$ cat config.mk
export PLATFORM = ihp-sg13g2
export DESIGN_NAME = bf16_mult_arbiter
export DESIGN_NICKNAME = d
export VERILOG_FILES = /design/src/rtl/bf16_mult_arbiter.sv
export SDC_FILE = /design/constraint.sdc
export NUM_CORES = 1
export LEC_CHECK = 0
export ABC_AREA = 0
export BUFFER_PORTS_ARGS = -buffer_cell sg13g2_buf_4
export CAP_MARGIN = 20
export CORE_MARGIN = 20
export CORE_UTILIZATION = 35
export DETAILED_ROUTE_END_ITERATION = 8
export PLACE_DENSITY = 0.73
export SLEW_MARGIN = 20
export SYNTH_ARGS = -nofsm -noshare
export SYNTH_HDL_FRONTEND = slang
export SYNTH_SLANG_ARGS = --single-unit
$ cat constraint.sdc
create_clock -name clk -period 3.65 [get_ports clk]
set_clock_uncertainty 0.15 [all_clocks]
set_input_delay 0.365 -clock clk [delete_from_list [all_inputs] [get_ports clk]]
set_output_delay 0.365 -clock clk [all_outputs]
set_load 0.005 [all_outputs]
$ cat src/rtl/bf16_mult_arbiter.sv
// rtl/bf16_mult_arbiter.sv - round-robin arbiter sharing one pipelined bf16 multiplier among NUM_REQ lanes
// Optional build macro BF16_ARB_FIXED_PRIO_EN selects fixed lowest-index-wins priority instead of round-robin.
module bf16_mult_arbiter #(
    parameter int NUM_REQ  = 4,
    parameter int MULT_LAT = 2,
    parameter int IDW      = 2
) (
    input  logic                   clk,
    input  logic                   rst_n,
    input  logic                   en,
    input  logic [NUM_REQ-1:0]     req_valid,
    output logic [NUM_REQ-1:0]     req_ready,
    input  logic [16*NUM_REQ-1:0]  req_a,
    input  logic [16*NUM_REQ-1:0]  req_b,
    output logic [15:0]            mul_a,
    output logic [15:0]            mul_b,
    input  logic [15:0]            mul_out,
    output logic [NUM_REQ-1:0]     resp_valid,
    output logic [15:0]            resp_data,
    output logic                   busy
);

    logic               gnt_any;
    logic [IDW-1:0]     gnt_id;
    logic               xfer;
    logic [MULT_LAT-1:0] tag_v_q;
    logic [IDW-1:0]     tag_id_q [MULT_LAT];
    logic [NUM_REQ-1:0] resp_valid_q, resp_valid_d;
    logic [15:0]        resp_data_q, resp_data_d;

`ifndef BF16_ARB_FIXED_PRIO_EN
    logic [IDW-1:0]     ptr_q, ptr_d;
`endif

    // Search upward from the rotating pointer (or from lane 0 in the fixed-priority build).
    always_comb begin
        logic [IDW-1:0] idx;
        gnt_any = 1'b0;
        gnt_id  = '0;
        idx     = '0;
        for (int k = 0; k < NUM_REQ; k++) begin
`ifdef BF16_ARB_FIXED_PRIO_EN
            idx = IDW'(k);
`else
            idx = IDW'((int'(ptr_q) + k) % NUM_REQ);
`endif
            if (!gnt_any && req_valid[idx]) begin
                gnt_any = 1'b1;
                gnt_id  = idx;
            end
        end
    end

    assign xfer = gnt_any & en;

    always_comb begin
        req_ready = '0;
        mul_a     = 16'h0000;
        mul_b     = 16'h0000;
        if (xfer) begin
            req_ready[gnt_id] = 1'b1;
            mul_a             = req_a[{gnt_id, 4'd0} +: 16];
            mul_b             = req_b[{gnt_id, 4'd0} +: 16];
        end
    end

`ifndef BF16_ARB_FIXED_PRIO_EN
    always_comb begin
        ptr_d = ptr_q;
        if (xfer) begin
            ptr_d = (gnt_id == IDW'(NUM_REQ - 1)) ? '0 : gnt_id + IDW'(1);
        end
    end

    always_ff @(posedge clk or negedge rst_n) begin
        if (!rst_n) begin
            ptr_q <= '0;
        end else begin
            ptr_q <= ptr_d;
        end
    end
`endif

    // Tag shift register mirrors the multiplier latency so the last stage lines up with mul_out.
    always_ff @(posedge clk or negedge rst_n) begin
        if (!rst_n) begin
            tag_v_q <= '0;
            for (int s = 0; s < MULT_LAT; s++) begin
                tag_id_q[s] <= '0;
            end
        end else begin
            tag_v_q[0]  <= xfer;
            tag_id_q[0] <= gnt_id;
            for (int s = 1; s < MULT_LAT; s++) begin
                tag_v_q[s]  <= tag_v_q[s-1];
                tag_id_q[s] <= tag_id_q[s-1];
            end
        end
    end

    always_comb begin
        resp_valid_d = '0;
        resp_data_d  = resp_data_q;
        if (tag_v_q[MULT_LAT-1]) begin
            resp_valid_d[tag_id_q[MULT_LAT-1]] = 1'b1;
            resp_data_d                        = mul_out;
        end
    end

    always_ff @(posedge clk or negedge rst_n) begin
        if (!rst_n) begin
            resp_valid_q <= '0;
            resp_data_q  <= 16'h0000;
        end else begin
            resp_valid_q <= resp_valid_d;
            resp_data_q  <= resp_data_d;
        end
    end

    assign resp_valid = resp_valid_q;
    assign resp_data  = resp_data_q;
    assign busy       = (|tag_v_q) | (|resp_valid_q);

endmodule

$ cat ihp-sg13g2_excerpts/config.mk
# From ihp-sg13g2/config.mk (excerpt)
# A value set with ?= is a default, which the design's own settings replace.
export DONT_USE_CELLS += \
sg13g2_lgcp_1 \
sg13g2_sighold \
sg13g2_slgcp_1 \
sg13g2_dfrbp_2
export IO_PLACER_V ?= Metal2
export IO_PLACER_H ?= Metal3
export MIN_ROUTING_LAYER    ?= Metal2
export MAX_ROUTING_LAYER    ?= Metal5
$ cat ihp-sg13g2_excerpts/tech.lef
# From ihp-sg13g2/lef/sg13g2_tech.lef (excerpt)
LAYER Metal1
  TYPE ROUTING ;
  DIRECTION HORIZONTAL ;
  PITCH 0.42 ;
  WIDTH 0.16 ;
END Metal1
LAYER Metal2
  TYPE ROUTING ;
  DIRECTION VERTICAL ;
  PITCH 0.48 ;
  WIDTH 0.20 ;
END Metal2
LAYER Metal3
  TYPE ROUTING ;
  DIRECTION HORIZONTAL ;
  PITCH 0.42 ;
  WIDTH 0.20 ;
END Metal3
LAYER Metal4
  TYPE ROUTING ;
  DIRECTION VERTICAL ;
  PITCH 0.48 ;
  WIDTH 0.20 ;
END Metal4
LAYER Metal5
  TYPE ROUTING ;
  DIRECTION HORIZONTAL ;
  PITCH 0.42 ;
  WIDTH 0.20 ;
END Metal5
# From ihp-sg13g2/lef/sg13g2_stdcell.lef (excerpt)
SITE CoreSite
  CLASS CORE ;
  SIZE 0.48 BY 3.78 ;
END CoreSite
$ cat ihp-sg13g2_excerpts/setRC.tcl
# From ihp-sg13g2/setRC.tcl (excerpt)
# kohm/um and pF/um, for estimates until the routed wires are extracted.
set_layer_rc -layer Metal2 -resistance 2.53519E-03 -capacitance 1.69121E-04
set_layer_rc -layer Metal3 -resistance 1.54329E-03 -capacitance 1.82832E-04
set_layer_rc -layer Metal4 -resistance 6.31424E-04 -capacitance 1.66454E-04
set_layer_rc -layer Metal5 -resistance 6.84051E-04 -capacitance 8.57431E-05
set_wire_rc -signal -resistance 2.07259E-03 -capacitance 1.73072E-04
set_wire_rc -clock -resistance 2.48603E-03 -capacitance 1.44812E-04
$ cat ihp-sg13g2_excerpts/cells.lib
/* Parts of the Liberty data used for synthesis and timing (excerpt, values as in the source). It
   holds, for a selection of cell families, the type with the most instances after synthesis of run
   1. It also covers part of the worst setup path after layout of run 1. Delay tables are given for
   some arcs of that path, cut to the rows and columns near its slews and loads. Where several
   tables fit an arc's edges, the slowest sets its delay; tables that set no delay on this path are
   left out. The other tables are samples, cut to their first index points. Everything else is left
   out. */
/* ihp-sg13g2/lib/sg13g2_stdcell_typ_1p20V_25C.lib */
library (sg13g2_stdcell_typ_1p20V_25C) {
  delay_model : table_lookup;
  capacitive_load_unit (1,pf);
  leakage_power_unit : "1pW";
  time_unit : "1ns";
  voltage_unit : "1V";
  nom_temperature : 25;
  nom_voltage : 1.2;
  operating_conditions (sg13g2_stdcell_typ_1p20V_25C) {
    process : 1;
    temperature : 25;
    voltage : 1.2;
  }
  power_lut_template (POWER_7x7ds1) {
    variable_1 : input_transition_time;
    variable_2 : total_output_net_capacitance;
  }
  lu_table_template (TIMING_DELAY_7x7ds1) {
    variable_1 : input_net_transition;
    variable_2 : total_output_net_capacitance;
  }
  cell (sg13g2_buf_1) {
    area : 7.2576;
    pin (X) {
      direction : "output";
      function : "A";
      max_capacitance : 0.3;
      timing () {
        related_pin : "A";
        timing_sense : positive_unate;
        timing_type : combinational;
        cell_rise (TIMING_DELAY_7x7ds1) {
          index_1 ("0.0966, 0.174, 0.3294, 0.6408");
          index_2 ("0.0234, 0.039");
          values ( \
            "0.149228, 0.192875", \
            "0.170779, 0.214343", \
            "0.202704, 0.246186", \
            "0.249008, 0.292117" \
          );
        }
      }
    }
    pin (A) {
      direction : "input";
      capacitance : 0.00226339;
    }
  }
  cell (sg13g2_dfrbpq_1) {
    area : 48.9888;
    cell_leakage_power : 510.516;
    pin (Q) {
      direction : "output";
      function : "IQ";
      max_capacitance : 0.3;
      timing () {
        related_pin : "CLK";
        timing_sense : non_unate;
        timing_type : rising_edge;
        cell_rise (TIMING_DELAY_7x7ds1) {
          index_1 ("0.0186, 0.0966");
          index_2 ("0.0234, 0.039");
          values ( \
            "0.221556, 0.264872", \
            "0.259702, 0.303134" \
          );
        }
      }
    }
    pin (CLK) {
      direction : "input";
      capacitance : 0.00276968;
    }
    pin (D) {
      direction : "input";
      capacitance : 0.00141962;
    }
    pin (RESET_B) {
      direction : "input";
      capacitance : 0.00508666;
    }
    ff (IQ,IQN) {
      clear : "RESET_B'";
      clocked_on : "CLK";
      next_state : "D";
    }
  }
  cell (sg13g2_mux2_1) {
    area : 18.144;
    cell_leakage_power : 246.339;
    pin (X) {
      direction : "output";
      function : "(!S*A0)+(S*A1)";
      max_capacitance : 0.3;
      timing () {
        related_pin : "S";
        timing_sense : negative_unate;
        timing_type : combinational;
        when : "(A0 * !A1)";
        cell_fall (TIMING_DELAY_7x7ds1) {
          index_1 ("0.0966, 0.174");
          index_2 ("0.001, 0.0234, 0.039");
          values ( \
            "0.171992, 0.237997, 0.274246", \
            "0.193266, 0.259153, 0.295551" \
          );
        }
      }
    }
    pin (A0) {
      direction : "input";
      capacitance : 0.00278055;
    }
    pin (A1) {
      direction : "input";
      capacitance : 0.00288461;
    }
    pin (S) {
      direction : "input";
      capacitance : 0.00505031;
    }
  }
  cell (sg13g2_nand4_1) {
    area : 10.8864;
    cell_leakage_power : 91.5718;
    pin (Y) {
      direction : "output";
      function : "!(A*B*C*D)";
      max_capacitance : 0.3;
      timing () {
        related_pin : "D";
        timing_sense : negative_unate;
        timing_type : combinational;
        cell_fall (TIMING_DELAY_7x7ds1) {
          index_1 ("0.0966, 0.174");
          index_2 ("0.001, 0.0234");
          values ( \
            "0.108794, 0.289985", \
            "0.1265, 0.313436" \
          );
        }
      }
      internal_power () {
        related_pin : "D";
        rise_power (POWER_7x7ds1) {
          index_1 ("0.0186, 0.0966, 0.174");
          index_2 ("0.001, 0.0234");
          values ( \
            "0.00263713, 0.00259477", \
            "0.00240867, 0.00250077", \
            "0.00243424, 0.00243788" \
          );
        }
      }
    }
    pin (A) {
      direction : "input";
      capacitance : 0.00287103;
    }
    pin (B) {
      direction : "input";
      capacitance : 0.00301034;
    }
    pin (C) {
      direction : "input";
      capacitance : 0.00302907;
    }
    pin (D) {
      direction : "input";
      capacitance : 0.00299934;
    }
  }
  cell (sg13g2_or2_1) {
    area : 9.072;
    pin (X) {
      direction : "output";
      function : "(A+B)";
      max_capacitance : 0.3;
      timing () {
        related_pin : "A";
        timing_sense : positive_unate;
        timing_type : combinational;
        cell_rise (TIMING_DELAY_7x7ds1) {
          index_1 ("0.0186, 0.0966");
          index_2 ("0.039, 0.0648");
          values ( \
            "0.165774, 0.237463", \
            "0.203514, 0.275138" \
          );
        }
      }
    }
    pin (A) {
      direction : "input";
      capacitance : 0.00246875;
    }
    pin (B) {
      direction : "input";
      capacitance : 0.00229712;
    }
  }
}
# After elaboration in Yosys (flattened, before gate mapping)

Cells that the tools add are included.

Output and inout bits: 57
Register bits after elaboration: 28

Add/sub/neg operators: 4
Bitwise operators: 2
Mux-type cells: 25
Reduce and logical (&&, ||, !) cells: 10
Equal/unequal tests: 1
Shifts and indexed selects: 2
Magnitude comparators: 8

Operators by type and width:

| cell                                                        | count |
|---|---|
| indexed part select 64 x 7 -> 16 bit                        | 2 |
| two-way mux 16 bit                                          | 2 |
| less-than comparator 2 x 3 -> 1 bit (second input constant) | 6 |
| two-way mux 1 bit                                           | 10 |
| two-way mux 2 bit                                           | 5 |
| binary-select mux 1 bit (select 2 bit)                      | 4 |
| two-way mux 4 bit                                           | 2 |
| logical AND 1 bit                                           | 5 |
| adder 2 x 1 -> 2 bit (second input constant)                | 2 |
| adder 2 bit (second input constant)                         | 2 |
| demux 1 bit (select 2 bit)                                  | 2 |
| >= comparator 2 x 1 -> 1 bit (second input constant)        | 2 |
| OR reduction 4 bit                                          | 1 |
| logical NOT 1 bit                                           | 3 |
| == test 2 bit (second input constant)                       | 1 |
| OR reduction 2 bit                                          | 1 |
| bitwise AND 1 bit                                           | 1 |
| OR 1 bit                                                    | 1 |

# Longest topological paths before layout

Gate-level depths: netlist of run 1.

Word-level depth: 17
Gate-level depth with buffers: 9

# Worst setup path before layout of run 1

OpenSTA, ideal clock, no wires.

Kind: input port to output port
Start point: input req_valid[3]
End point: output mul_b[0]
Cell stages on the path: 9
Path slack: 1.956 ns
Path buffers: 3
Arrival time: 1.179 ns
Cell sequence: nand2b_1 > a221oi_1 > or2_1 > buf_8 > inv_8 > buf_16 > buf_16 > nand4_1 > nand4_1

Word-level cells in the longest chain between the ends: 14

RTL lines:

| element                                                                          | RTL line | RTL |
|---|---|---|
| start: declaration                                                               | 11       | `input logic [NUM_REQ-1:0] req_valid,` |
| binary-select mux 1 bit (select 2 bit)                                           | 47       | `if (!gnt_any && req_valid[idx]) begin` |
| two-way mux 1 bit (not written as such)                                          | 47       |  |
| two-way mux 1 bit                                                                | 47       |  |
| logical NOT 1 bit                                                                | 47       |  |
| logical AND 1 bit                                                                | 47       |  |
| two-way mux 1 bit                                                                | 47       |  |
| logical NOT 1 bit                                                                | 47       |  |
| logical AND 1 bit                                                                | 47       |  |
| two-way mux 1 bit                                                                | 47       |  |
| logical NOT 1 bit                                                                | 47       |  |
| logical AND 1 bit                                                                | 47       |  |
| two-way mux 2 bit / two-way mux 1 bit (equally long branches)                    | 47       |  |
| indexed part select 64 x 7 -> 16 bit / bitwise AND 1 bit (equally long branches) | 63, 54   |  |
| two-way mux 16 bit (*)                                                           | 60       | `if (xfer) begin` |
| end: declaration                                                                 | 16       | `output logic [15:0] mul_b,` |

Every way passes the cells marked *; elsewhere a longest branch is shown, timed or not. The select of a mux whose other input is x is not followed.

# Final worst setup path of run 1

Start point: register ptr_q[1]
End point: output mul_b[2]

Word-level cells in the longest chain between the ends: 14

RTL lines:

| element                                                       | RTL line | RTL |
|---|---|---|
| start: declaration                                            | 32       | `logic [IDW-1:0] ptr_q, ptr_d;` |
| start signal: assignment                                      | 79       | `ptr_q <= ptr_d;` |
| branches (longest 13 deep; another with adder 2 x 1 -> 2 bit) | -        |  |
| two-way mux 16 bit (*)                                        | 60       |  |

Mark *: on every way between the ends. The select of a mux whose other input is x is not followed.

# Use of the excerpt's cells after synthesis of run 1

Cells by type:

| cell type        | count | total area (um^2) |
|---|---|---|
| nand4_1          | 160   | 1,741.8 |
| dfrbpq_1         | 28    | 1,371.7 |
| mux2_1           | 17    | 308.4 |
| buf_1            | 14    | 101.6 |
| or2_1            | 2     | 18.1 |
| other types (19) | 67    | 999.7 |
| total            | 288   | 4,541.4 |

# Worst setup path after layout of run 1, arc by arc

With extracted wires. A load is pins plus wire; the timer also models wire resistance, so a delay can differ from the table's value at that load.

Kind: flip-flop to output port
Launch clock arrival: 0.1926 ns

Arcs:

| cell type | arc    | edges      | input wire delay (ns) | input transition (ns) | load (pF) | cell delay (ns) |
|---|---|---|---|---|---|---|
| dfrbpq_1  | CLK->Q | rise->rise | 0.0000                | 0.0454                | 0.0274    | 0.2455 |
| mux2_1    | S->X   | rise->fall | 0.0004                | 0.1168                | 0.0047    | 0.1886 |
| o21ai_1   | A2->Y  | fall->rise | 0.0000                | 0.0401                | 0.0028    | 0.0794 |
| or2_1     | A->X   | rise->rise | 0.0000                | 0.0675                | 0.0614    | 0.2508 |
| buf_1     | A->X   | rise->rise | 0.0007                | 0.2527                | 0.0327    | 0.2125 |
| buf_1     | A->X   | rise->rise | 0.0006                | 0.1398                | 0.0354    | 0.1948 |
| buf_1     | A->X   | rise->rise | 0.0002                | 0.1502                | 0.0310    | 0.1850 |
| buf_1     | A->X   | rise->rise | 0.0002                | 0.1324                | 0.0387    | 0.2015 |
| nand4_1   | D->Y   | rise->fall | 0.0006                | 0.1631                | 0.0048    | 0.1559 |
| nand4_1   | C->Y   | fall->rise | 0.0000                | 0.0981                | 0.0062    | 0.0829 |
| buf_4     | A->X   | rise->rise | 0.0001                | 0.0656                | 0.0083    | 0.1020 |

Arrival time: 2.0943 ns
Required time: 3.1350 ns
Path slack: 1.0407 ns

==> results of run 1 <==
## area by class of cell
type	count	area [sq um]
flip-flops and latches	28	1370
clock buffers	5	72.6
inverters	8	68.9
fillers	669	5090
repair buffers	275	3500
multi-input cells	205	2320
## routing by layer
metal | global-route usage [%] | routed length [um]
Metal2 | 22.0 | 8310
Metal3 | 15.5 | 8000
Metal5 | 0 | 0
Metal4 | 0.310 | 381
## cells by family (layout without fill, tap and decap cells)
group,count (synthesis),after routing
simple gates,181,181
buf+inv,55,288
flops,28,28
mux,17,17
compound gates,6,6
xor+xnor,1,1
## cell usage in the layout (no fill, tap or decap)
cell,n
buf_4,212
nand4_1,160
buf_1,68
dfrbpq_1,28
mux2_1,17
nor2_1,6
inv_1,6
a21oi_1,4
nor4_1,3
nand2b_1,2
or2_1,2
inv_8,2
and3_1,2
nor3_1,2
nor2b_1,1
a221oi_1,1
nand3b_1,1
o21ai_1,1
nand2_1,1
nand3_1,1
xnor2_1,1
## worst paths after layout
kind,start,to
worst min register to register,tag_id_q[3]$_DFF_PN0_,tag_id_q[1]$_DFF_PN0_
worst min-delay path,tag_id_q[3]$_DFF_PN0_,tag_id_q[1]$_DFF_PN0_
max in group asynchronous,rst_n,resp_data[0]$_DFFE_PN0P_
min in group asynchronous,rst_n,resp_data[12]$_DFFE_PN0P_
worst max-delay path,ptr_q[1]$_DFFE_PN0P_,mul_b[2]
worst max register to register,ptr_q[0]$_DFFE_PN0P_,ptr_q[1]$_DFFE_PN0P_
## state kept, by name, indices dropped and copies added, names as in the netlist
signal,flops
resp_data,16
ptr_q,2
resp_valid,4
tag_id_q,4
tag_v_q,2
## critical path: stages, from the launching register on
cell	delay, ns
dfrbpq_1	0.25
mux2_1	0.19
o21ai_1	0.08
or2_1	0.25
buf_1	0.21
buf_1	0.19
buf_1	0.18
buf_1	0.20
nand4_1	0.16
nand4_1	0.08
buf_4	0.10
## report_power, final
part           total [mW]  internal [mW]  switching, mW
Sequential          0.488          0.468         0.0204
Combinational       0.628          0.319          0.309
Clock               0.110         0.0506         0.0588
==> metrics.txt, run 1 <==
vias in the first global route 3338; most frequent cell after synthesis nand4_1; initial core utilization 36.6%; initial antenna violation count 0; LEAKAGE 383 nW; DR pass1 iterations 4; cell taking the most area after synthesis nand4_1; Syn. warnings 1; Placed Area 0.00726 sq mm; area grow syn2layout 61.4%; CTS tree done; R2R Setup Slk 1.99 ns; share of layout cells above drive strength 1 41.1%; H-tree levels 2; Finished Cell Area 0.00733 sq mm; mux contribution to synthesized area 6.79%; f_max 0.383 GHz; post-synthesis compound-gate area fraction 1.32%; WP data required 3.13 ns; worst hold stages 0; Synth Instances 288; clock latency on the worst-skew pair 0.19 ns; Port Buffers 207; Placement Setup Slack 1.14 ns; dpl hpwl 14.6 mm; main combinational cell family by area after synthesis simple AND/OR/NAND/NOR gates; Syn Nets 439; root buf cell buf_4; share of the synthesized area in the top cell type 38.4%; Area contributors post-synth nand4_1 38%, dfrbpq_1 30%, mux2_1 6.8%; setup repair bufs after CTS 0; Mean Syn Cell Area 15.8 sq um; vias 3281; crit share post-route 71.5%; Post-synth top flop dfrbpq_1; Startpoint Class flop; number of synthesized register bits 28; Final nets 674; first-pass GRT wire length 24.6 mm; vias per cell 6.30; Die Span X 154 um; final slew viol count 0; synth cell count leaders 160 x nand4_1, 28 x dfrbpq_1, 17 x mux2_1; FF-to-FF path depth 8; Pwr Density 167 mW/mm^2; min Tclk post-route 2.61 ns; RSZ-0062 raised after global routing false; DRT iter0 DRCs 203; final wirelength 16.7 mm; Final Core Density 59.0%; clk slew on worst S/H paths 0.05 ns; CP max FO 8; Final ANT Viol Nets 0; setup violators final 0; CTS Buf Count 5; status complete, no violations; max-cap violation count 0; IO Pins 208; row count 29; XOR/XNOR Fraction of Synth Area 0.320%; Post-Layout Cell Count 521; largest net degree at the start of global routing 9; total congestion overflow 0; Chip Height 154 um; post-synthesis sequential area ratio 30.2%; Slew @ Worst Pin 0.279 ns; crit path DAT 2.09 ns; ANT cells 0; Relative slew margins 88.9%; Hold-fix buffers, CTS 0; Fin. Hold Viols 0; Residual DRC 0; maximum clock path buffer count 2; Placed Instances 516; post_cts resized 0; setup ws final 1.04 ns; core box area 0.0124 sq mm; Setup crit end kind output pin; hold_ws 0.0500 ns; Routability Congestion 0.645; worst min-delay path category reg -> reg; Post-Syn Area 0.00454 sq mm; Fin Setup TNS 0 ns; Clock Sinks 28; die area 0.0237 sq mm; WL/cell 32.0 um; max-fanout violation count 0; Worst VDD drop 2120 uV; Cell variety after synth 24; # Taps 0; Global Route Usage Sum 9.25%; Power, Total 1.23 mW; critical path type reg -> out; Simple-Gate Fraction of Synth Area 42.6%
(Power assumes the default switching activity.)
==> inputs of run 2 (changes only) <==
==> constraint.sdc (replaced) <==
create_clock -name clk -period 2.6 [get_ports clk]
set_clock_uncertainty 0.15 [all_clocks]
set_input_delay 0.26 -clock clk [delete_from_list [all_inputs] [get_ports clk]]
set_output_delay 0.26 -clock clk [all_outputs]
set_load 0.005 [all_outputs]
==> metrics.txt, run 2 (synthesis gave the netlist of run 1 again) <==
max-cap violation count 0 (unchanged); WL/cell 32.3 um (was 32.0 um); vias 3399 (was 3281); max-fanout violation count 0 (unchanged); area grow syn2layout 61.7% (was 61.4%); H-tree levels 2 (unchanged); Largest register FFs 16 (unchanged); Fin Setup TNS 0 ns (unchanged); ANT cells 0 (unchanged); core box area 0.0124 sq mm (unchanged); crit share post-route 85.9%; Chip Height 154 um (unchanged); final wirelength 16.9 mm (was 16.7 mm); Residual DRC 0 (unchanged); CTS tree done (unchanged); Logic pwr share 51.4% (was 51.2%); CP most frequent cell buf_1 (unchanged); Worst Path Buf+Inv 4 (was 5); P_sw 0.547 mW (was 0.388 mW); LEAKAGE 386 nW (was 383 nW); Routability Congestion 0.616 (was 0.645); f_max 0.448 GHz; slowest CP cell dfrbpq_1 (unchanged); R2R Setup Slk 1.05 ns (was 1.99 ns); internal power 1.18 mW (was 0.838 mW); Startpoint Class flop (unchanged); DR pass1 iterations 4 (unchanged); FF-to-FF path depth 8 (unchanged); status complete, no violations (unchanged); CP Depth 9 (was 10); Die Span X 154 um (unchanged); Final ANT Viol Nets 0 (unchanged); maximum clock path buffer count 2 (unchanged); Hold-fix buffers, CTS 0 (unchanged); CP peak stage delay 0.22 ns (was 0.25 ns); Fin. Hold Viols 0 (unchanged); Placement Setup Slack 0.459 ns (was 1.14 ns); Reg power frac 39.7% (was 39.8%); Pwr Density 235 mW/mm^2 (was 167 mW/mm^2); clk slew on worst S/H paths 0.05 ns (about the same); largest net degree at the start of global routing 9 (unchanged); initial core utilization 36.6% (unchanged); clock latency on the worst-skew pair 0.19 ns (about the same); CTS Buf Count 5 (unchanged); commonest non-fill, non-tap cells in the layout 212 x buf_4, 160 x nand4_1, 65 x buf_1, 28 x dfrbpq_1, 17 x mux2_1 (was 212 x buf_4, 160 x nand4_1, 68 x buf_1, 28 x dfrbpq_1, 17 x mux2_1); most common cell after layout, fill and taps aside buf_4 (unchanged); Setup crit start ptr_q[0]$_DFFE_PN0P_ (was ptr_q[1]$_DFFE_PN0P_); total congestion overflow 0 (unchanged); Worst VDD drop 2670 uV (was 2120 uV); Slew @ Worst Pin 0.274 ns (was 0.279 ns); Setup crit end kind output pin (unchanged); setup ws final 0.366 ns (was 1.04 ns); IO Pins 208 (unchanged); setup violators final 0 (unchanged); dpl hpwl 14.7 mm (was 14.6 mm); share of layout cells above drive strength 1 41.8% (was 41.1%); die area 0.0237 sq mm (unchanged); worst r2r src ptr_q[0]$_DFFE_PN0P_ (unchanged); WP data required 2.19 ns (was 3.13 ns); hold_ws 0.0505 ns (was 0.0500 ns); DRT iter0 DRCs 256 (was 203); final slew viol count 0 (unchanged); Final nets 675 (was 674); Net Sw Frac 31.7% (about the same); CP Cell Sequence nand2b_1 > a221oi_1 > or2_1 > buf_1 > buf_1 > buf_1 > nand4_1 > nand4_1 > buf_4 (was mux2_1 > o21ai_1 > or2_1 > buf_1 > buf_1 > buf_1 > buf_1 > nand4_1 > nand4_1 > buf_4); root buf cell buf_4 (unchanged); # Taps 0 (unchanged); CP max FO 8 (unchanged); setup repair bufs after CTS 0 (unchanged); row count 29 (unchanged); Port Buffers 207 (unchanged); initial antenna violation count 0 (unchanged); RSZ-0062 raised after global routing false (unchanged); vias per cell 6.51 (was 6.30); Clock Sinks 28 (unchanged); worst r2r dst ptr_q[1]$_DFFE_PN0P_ (unchanged); clock share of power 8.9% (about the same); Global Route Usage Sum 9.50% (was 9.25%); vias in the first global route 3445 (was 3338); first-pass GRT wire length 25.4 mm (was 24.6 mm); Relative slew margins 89.1% (was 88.9%); post_cts resized 0 (unchanged); capture point of the worst path mul_b[5] (was mul_b[2]); critical path type reg -> out (unchanged); cell family with most CP delay buffers and inverters (unchanged); min Tclk post-route 2.23 ns; crit path DAT 1.82 ns (was 2.09 ns); worst min-delay path category reg -> reg (unchanged)
-- run 2: cell types whose count changed in the layout (fill, tap and decap cells not counted) --
cell,change
buf_1,-3
buf_2,+4
-- run 2: how the worst min path moves through the flow --
stage	start	to	slack (ns)	depth (start not counted)
2_1_floorplan	tag_id_q[2]$_DFF_PN0_	tag_id_q[0]$_DFF_PN0_	0.03	0
3_3_place_gp	tag_id_q[3]$_DFF_PN0_	tag_id_q[1]$_DFF_PN0_	0.04	0
3_5_place_dp	tag_id_q[2]$_DFF_PN0_	tag_id_q[0]$_DFF_PN0_	0.04	0
4_1_cts	tag_id_q[3]$_DFF_PN0_	tag_id_q[1]$_DFF_PN0_	0.05	0
5_1_grt	tag_id_q[3]$_DFF_PN0_	tag_id_q[1]$_DFF_PN0_	0.06	0
6_report	tag_id_q[2]$_DFF_PN0_	tag_id_q[0]$_DFF_PN0_	0.05	0
-- run 2: area by class of cell --
type | instances | area [sq um]
repair buffers | 276 | 3510
clock buffers | 5 | 72.6
flip-flops and latches | 28 | 1370
fillers | 650 | 5070
inverters | 8 | 68.9
multi-input cells | 205 | 2320
-- run 2: through the flow --
stage	utilization [%]	power (mW)	cell area (sq um)	std cells
2_1_floorplan	-	1.28	4540	288
3_3_place_gp	58.6	1.55	7270	517
3_5_place_dp	58.6	1.57	7270	517
4_1_cts	59.1	1.73	7340	522
5_1_grt	59.1	1.83	7340	522
6_report	59.1	1.73	7340	522
-- run 2: per-layer routing --
metal,vias up,routed length (um),track usage [%]
Metal3,125,7980,15.4
Metal2,1602,8250,23.3
Metal4,2,621,0.310
Metal5,-,34,0
Metal1,1670,-,-
-- run 2: power groups by stage --
stage / Clock [mW] / Combinational (mW) / Sequential, mW
final: 0.154 / 0.887 / 0.685
after global routing: 0.170 / 0.966 / 0.690
after CTS: 0.159 / 0.887 / 0.685
after detailed placement: 0 / 0.882 / 0.692
after global placement: 0 / 0.863 / 0.689
after floorplan: 0 / 0.597 / 0.685
==> inputs of run 3 (changes only) <==
--- a/config.mk
+++ b/config.mk
@@ -6,12 +6,13 @@
 export NUM_CORES = 1
 export LEC_CHECK = 0
 export ABC_AREA = 0
-export BUFFER_PORTS_ARGS = -buffer_cell sg13g2_buf_4
 export CAP_MARGIN = 20
 export CORE_MARGIN = 20
 export CORE_UTILIZATION = 35
 export DETAILED_ROUTE_END_ITERATION = 8
-export PLACE_DENSITY = 0.73
+export DONT_BUFFER_PORTS = 1
+export PLACE_DENSITY = 0.54
+export REMOVE_ABC_BUFFERS = 1
 export SLEW_MARGIN = 20
 export SYNTH_ARGS = -nofsm -noshare
 export SYNTH_HDL_FRONTEND = slang
==> metrics.txt, run 3 (synthesis gave the netlist of run 1 again) <==
CP most frequent cell buf_1 (unchanged); Worst VDD drop 4100 uV (was 2670 uV); Global Route Usage Sum 7.33% (was 9.50%); LEAKAGE 517 nW (was 386 nW); CP peak stage delay 0.24 ns (was 0.22 ns); share of layout cells above drive strength 1 2.53% (was 41.8%); Clock Sinks 28 (unchanged); H-tree levels 2 (unchanged); Post-Layout Cell Count 316 (was 522); area grow syn2layout -3.80% (was 61.7%); Reg power frac 49.7% (was 39.7%); critical path type reg -> out (unchanged); Hold-fix buffers, CTS 0 (unchanged); Largest register FFs 16 (unchanged); dpl hpwl 11.3 mm (was 14.7 mm); vias per cell 8.37 (was 6.51); Placed Instances 308 (was 517); clk slew on worst S/H paths 0.05 ns (about the same); initial core utilization 36.6% (unchanged); CP Cell Sequence mux2_1 > o21ai_1 > or2_1 > buf_2 > buf_1 > buf_1 > buf_1 > nand4_1 > nand4_1 (was nand2b_1 > a221oi_1 > or2_1 > buf_1 > buf_1 > buf_1 > nand4_1 > nand4_1 > buf_4); WP data required 2.19 ns (about the same); Fin Setup TNS 0 ns (unchanged); Fin. Hold Viols 0 (unchanged); WL Metal2 5.83 mm (was 8.25 mm); Die Span X 154 um (unchanged); violated checks max-fanout violations; slowest CP cell dfrbpq_1 (unchanged); Logic pwr share 39.1% (was 51.4%); CTS Buf Count 5 (unchanged); Routability Congestion 0.664 (was 0.616); cell family with most CP delay buffers and inverters (unchanged); Power, Total 1.39 mW (was 1.73 mW); f_max 0.449 GHz (was 0.448 GHz); Final Core Density 35.2% (was 59.1%); WL/cell 42.8 um (was 32.3 um); setup repair bufs after CTS 0 (unchanged); setup violators final 0 (unchanged); crit share post-route 85.8% (was 85.9%); # Taps 0 (unchanged); status finished, violations left (was complete, no violations); first-pass GRT wire length 19.2 mm (was 25.4 mm); min Tclk post-route 2.23 ns (about the same); P_sw 0.477 mW (was 0.547 mW); routed length on Metal3 7.20 mm (was 7.98 mm); Worst Path Buf+Inv 4 (unchanged); CP max FO 8 (unchanged); most common cell after layout, fill and taps aside nand4_1 (was buf_4); initial antenna violation count 0 (unchanged); internal power 0.912 mW (was 1.18 mW); Port Buffers 0 (was 207); R2R Setup Slk 1.11 ns (was 1.05 ns); clock latency on the worst-skew pair 0.20 ns (was 0.19 ns); largest net degree at the start of global routing 29 (was 9); vias in the first global route 2492 (was 3445); DRT iter0 DRCs 194 (was 256); CTS tree done (unchanged); Startpoint Class flop (unchanged); DR pass1 iterations 4 (unchanged); total congestion overflow 0 (unchanged); Slew @ Worst Pin 0.341 ns (was 0.274 ns); maximum clock path buffer count 2 (unchanged); core box area 0.0124 sq mm (unchanged); die area 0.0237 sq mm (unchanged); root buf cell buf_4 (unchanged); Final ANT Viol Nets 0 (unchanged); max-fanout violation count 1 (was 0); RSZ-0062 raised after global routing false (unchanged); crit path DAT 1.82 ns (about the same); Setup crit end kind output pin (unchanged); final wirelength 13.5 mm (was 16.9 mm); final slew viol count 0 (unchanged); fill cell count 819 (was 650); Chip Height 154 um (unchanged); Residual DRC 0 (unchanged); Net Sw Frac 34.3% (was 31.7%); vias 2646 (was 3399); worst min-delay path category in -> async (was reg -> reg); WL Metal4 466 um (was 621 um); ANT cells 0 (unchanged); Relative slew margins 86.4% (was 89.1%); Final nets 469 (was 675); max-cap violation count 0 (unchanged); clock share of power 11.3% (was 8.9%); Pwr Density 318 mW/mm^2 (was 235 mW/mm^2); IO Pins 208 (unchanged); row count 29 (unchanged); commonest non-fill, non-tap cells in the layout 160 x nand4_1, 66 x buf_1, 28 x dfrbpq_1, 17 x mux2_1 (was 212 x buf_4, 160 x nand4_1, 65 x buf_1, 28 x dfrbpq_1, 17 x mux2_1); post_cts resized 0 (unchanged)
==> run 3: changes by cell type in the layout (fill, tap and decap cells not counted) <==
cell	before	now
buf_4	212	5
dlygate4sd3_1	0	3
buf_1	65	66
buf_2	4	1
==> run 3: routing by layer <==
layer   global-route usage [%]  vias to the layer above  part of all wire (%)
Metal1                       -                     1261                     -
Metal2                    15.8                     1264                    43
Metal3                    13.6                      117                    53
Metal4                   0.174                        4                   3.4
Metal5                       0                        -                  0.18
==> run 3: worst paths after layout <==
path	startpoint	end	depth (start not counted)
min in group clk	mul_out[9]	resp_data[9]$_DFFE_PN0P_	1
worst max-delay path	ptr_q[1]$_DFFE_PN0P_	mul_b[11]	9
max in group asynchronous	rst_n	tag_v_q[0]$_DFF_PN0_	1
worst max register to register	ptr_q[1]$_DFFE_PN0P_	tag_id_q[2]$_DFF_PN0_	7
worst min-delay path	rst_n	resp_data[7]$_DFFE_PN0P_	0
worst min register to register	tag_id_q[3]$_DFF_PN0_	tag_id_q[1]$_DFF_PN0_	0
==> run 3: layout make-up <==
cell class,instances,area (sq um),share of cell area [%]
clock buffers,5,72.6,1.66
inverters,8,68.9,1.58
multi-input cells,205,2320,53.1
flip-flops and latches,28,1370,31.4
repair buffers,70,537,12.3
==> run 3: stage by stage <==
step,hold slack [ns],area (sq um),setup WS [ns]
detailed placement,0.0342,4250,0.582
finish,0.00972,4370,0.370
floorplan,0.0336,3760,-1.13
CTS,0.0122,4320,0.370
global placement,0.0345,4250,0.614
global route,0.000162,4370,0.184
==> run 3: power groups by stage <==
stage	Sequential [mW]	Clock (mW)	Combinational, mW
finish	0.691	0.156	0.543
detailed placement	0.699	0	0.531
global placement	0.697	0	0.529
floorplan	0.688	0	0.344
CTS	0.692	0.161	0.534
global route	0.695	0.177	0.604
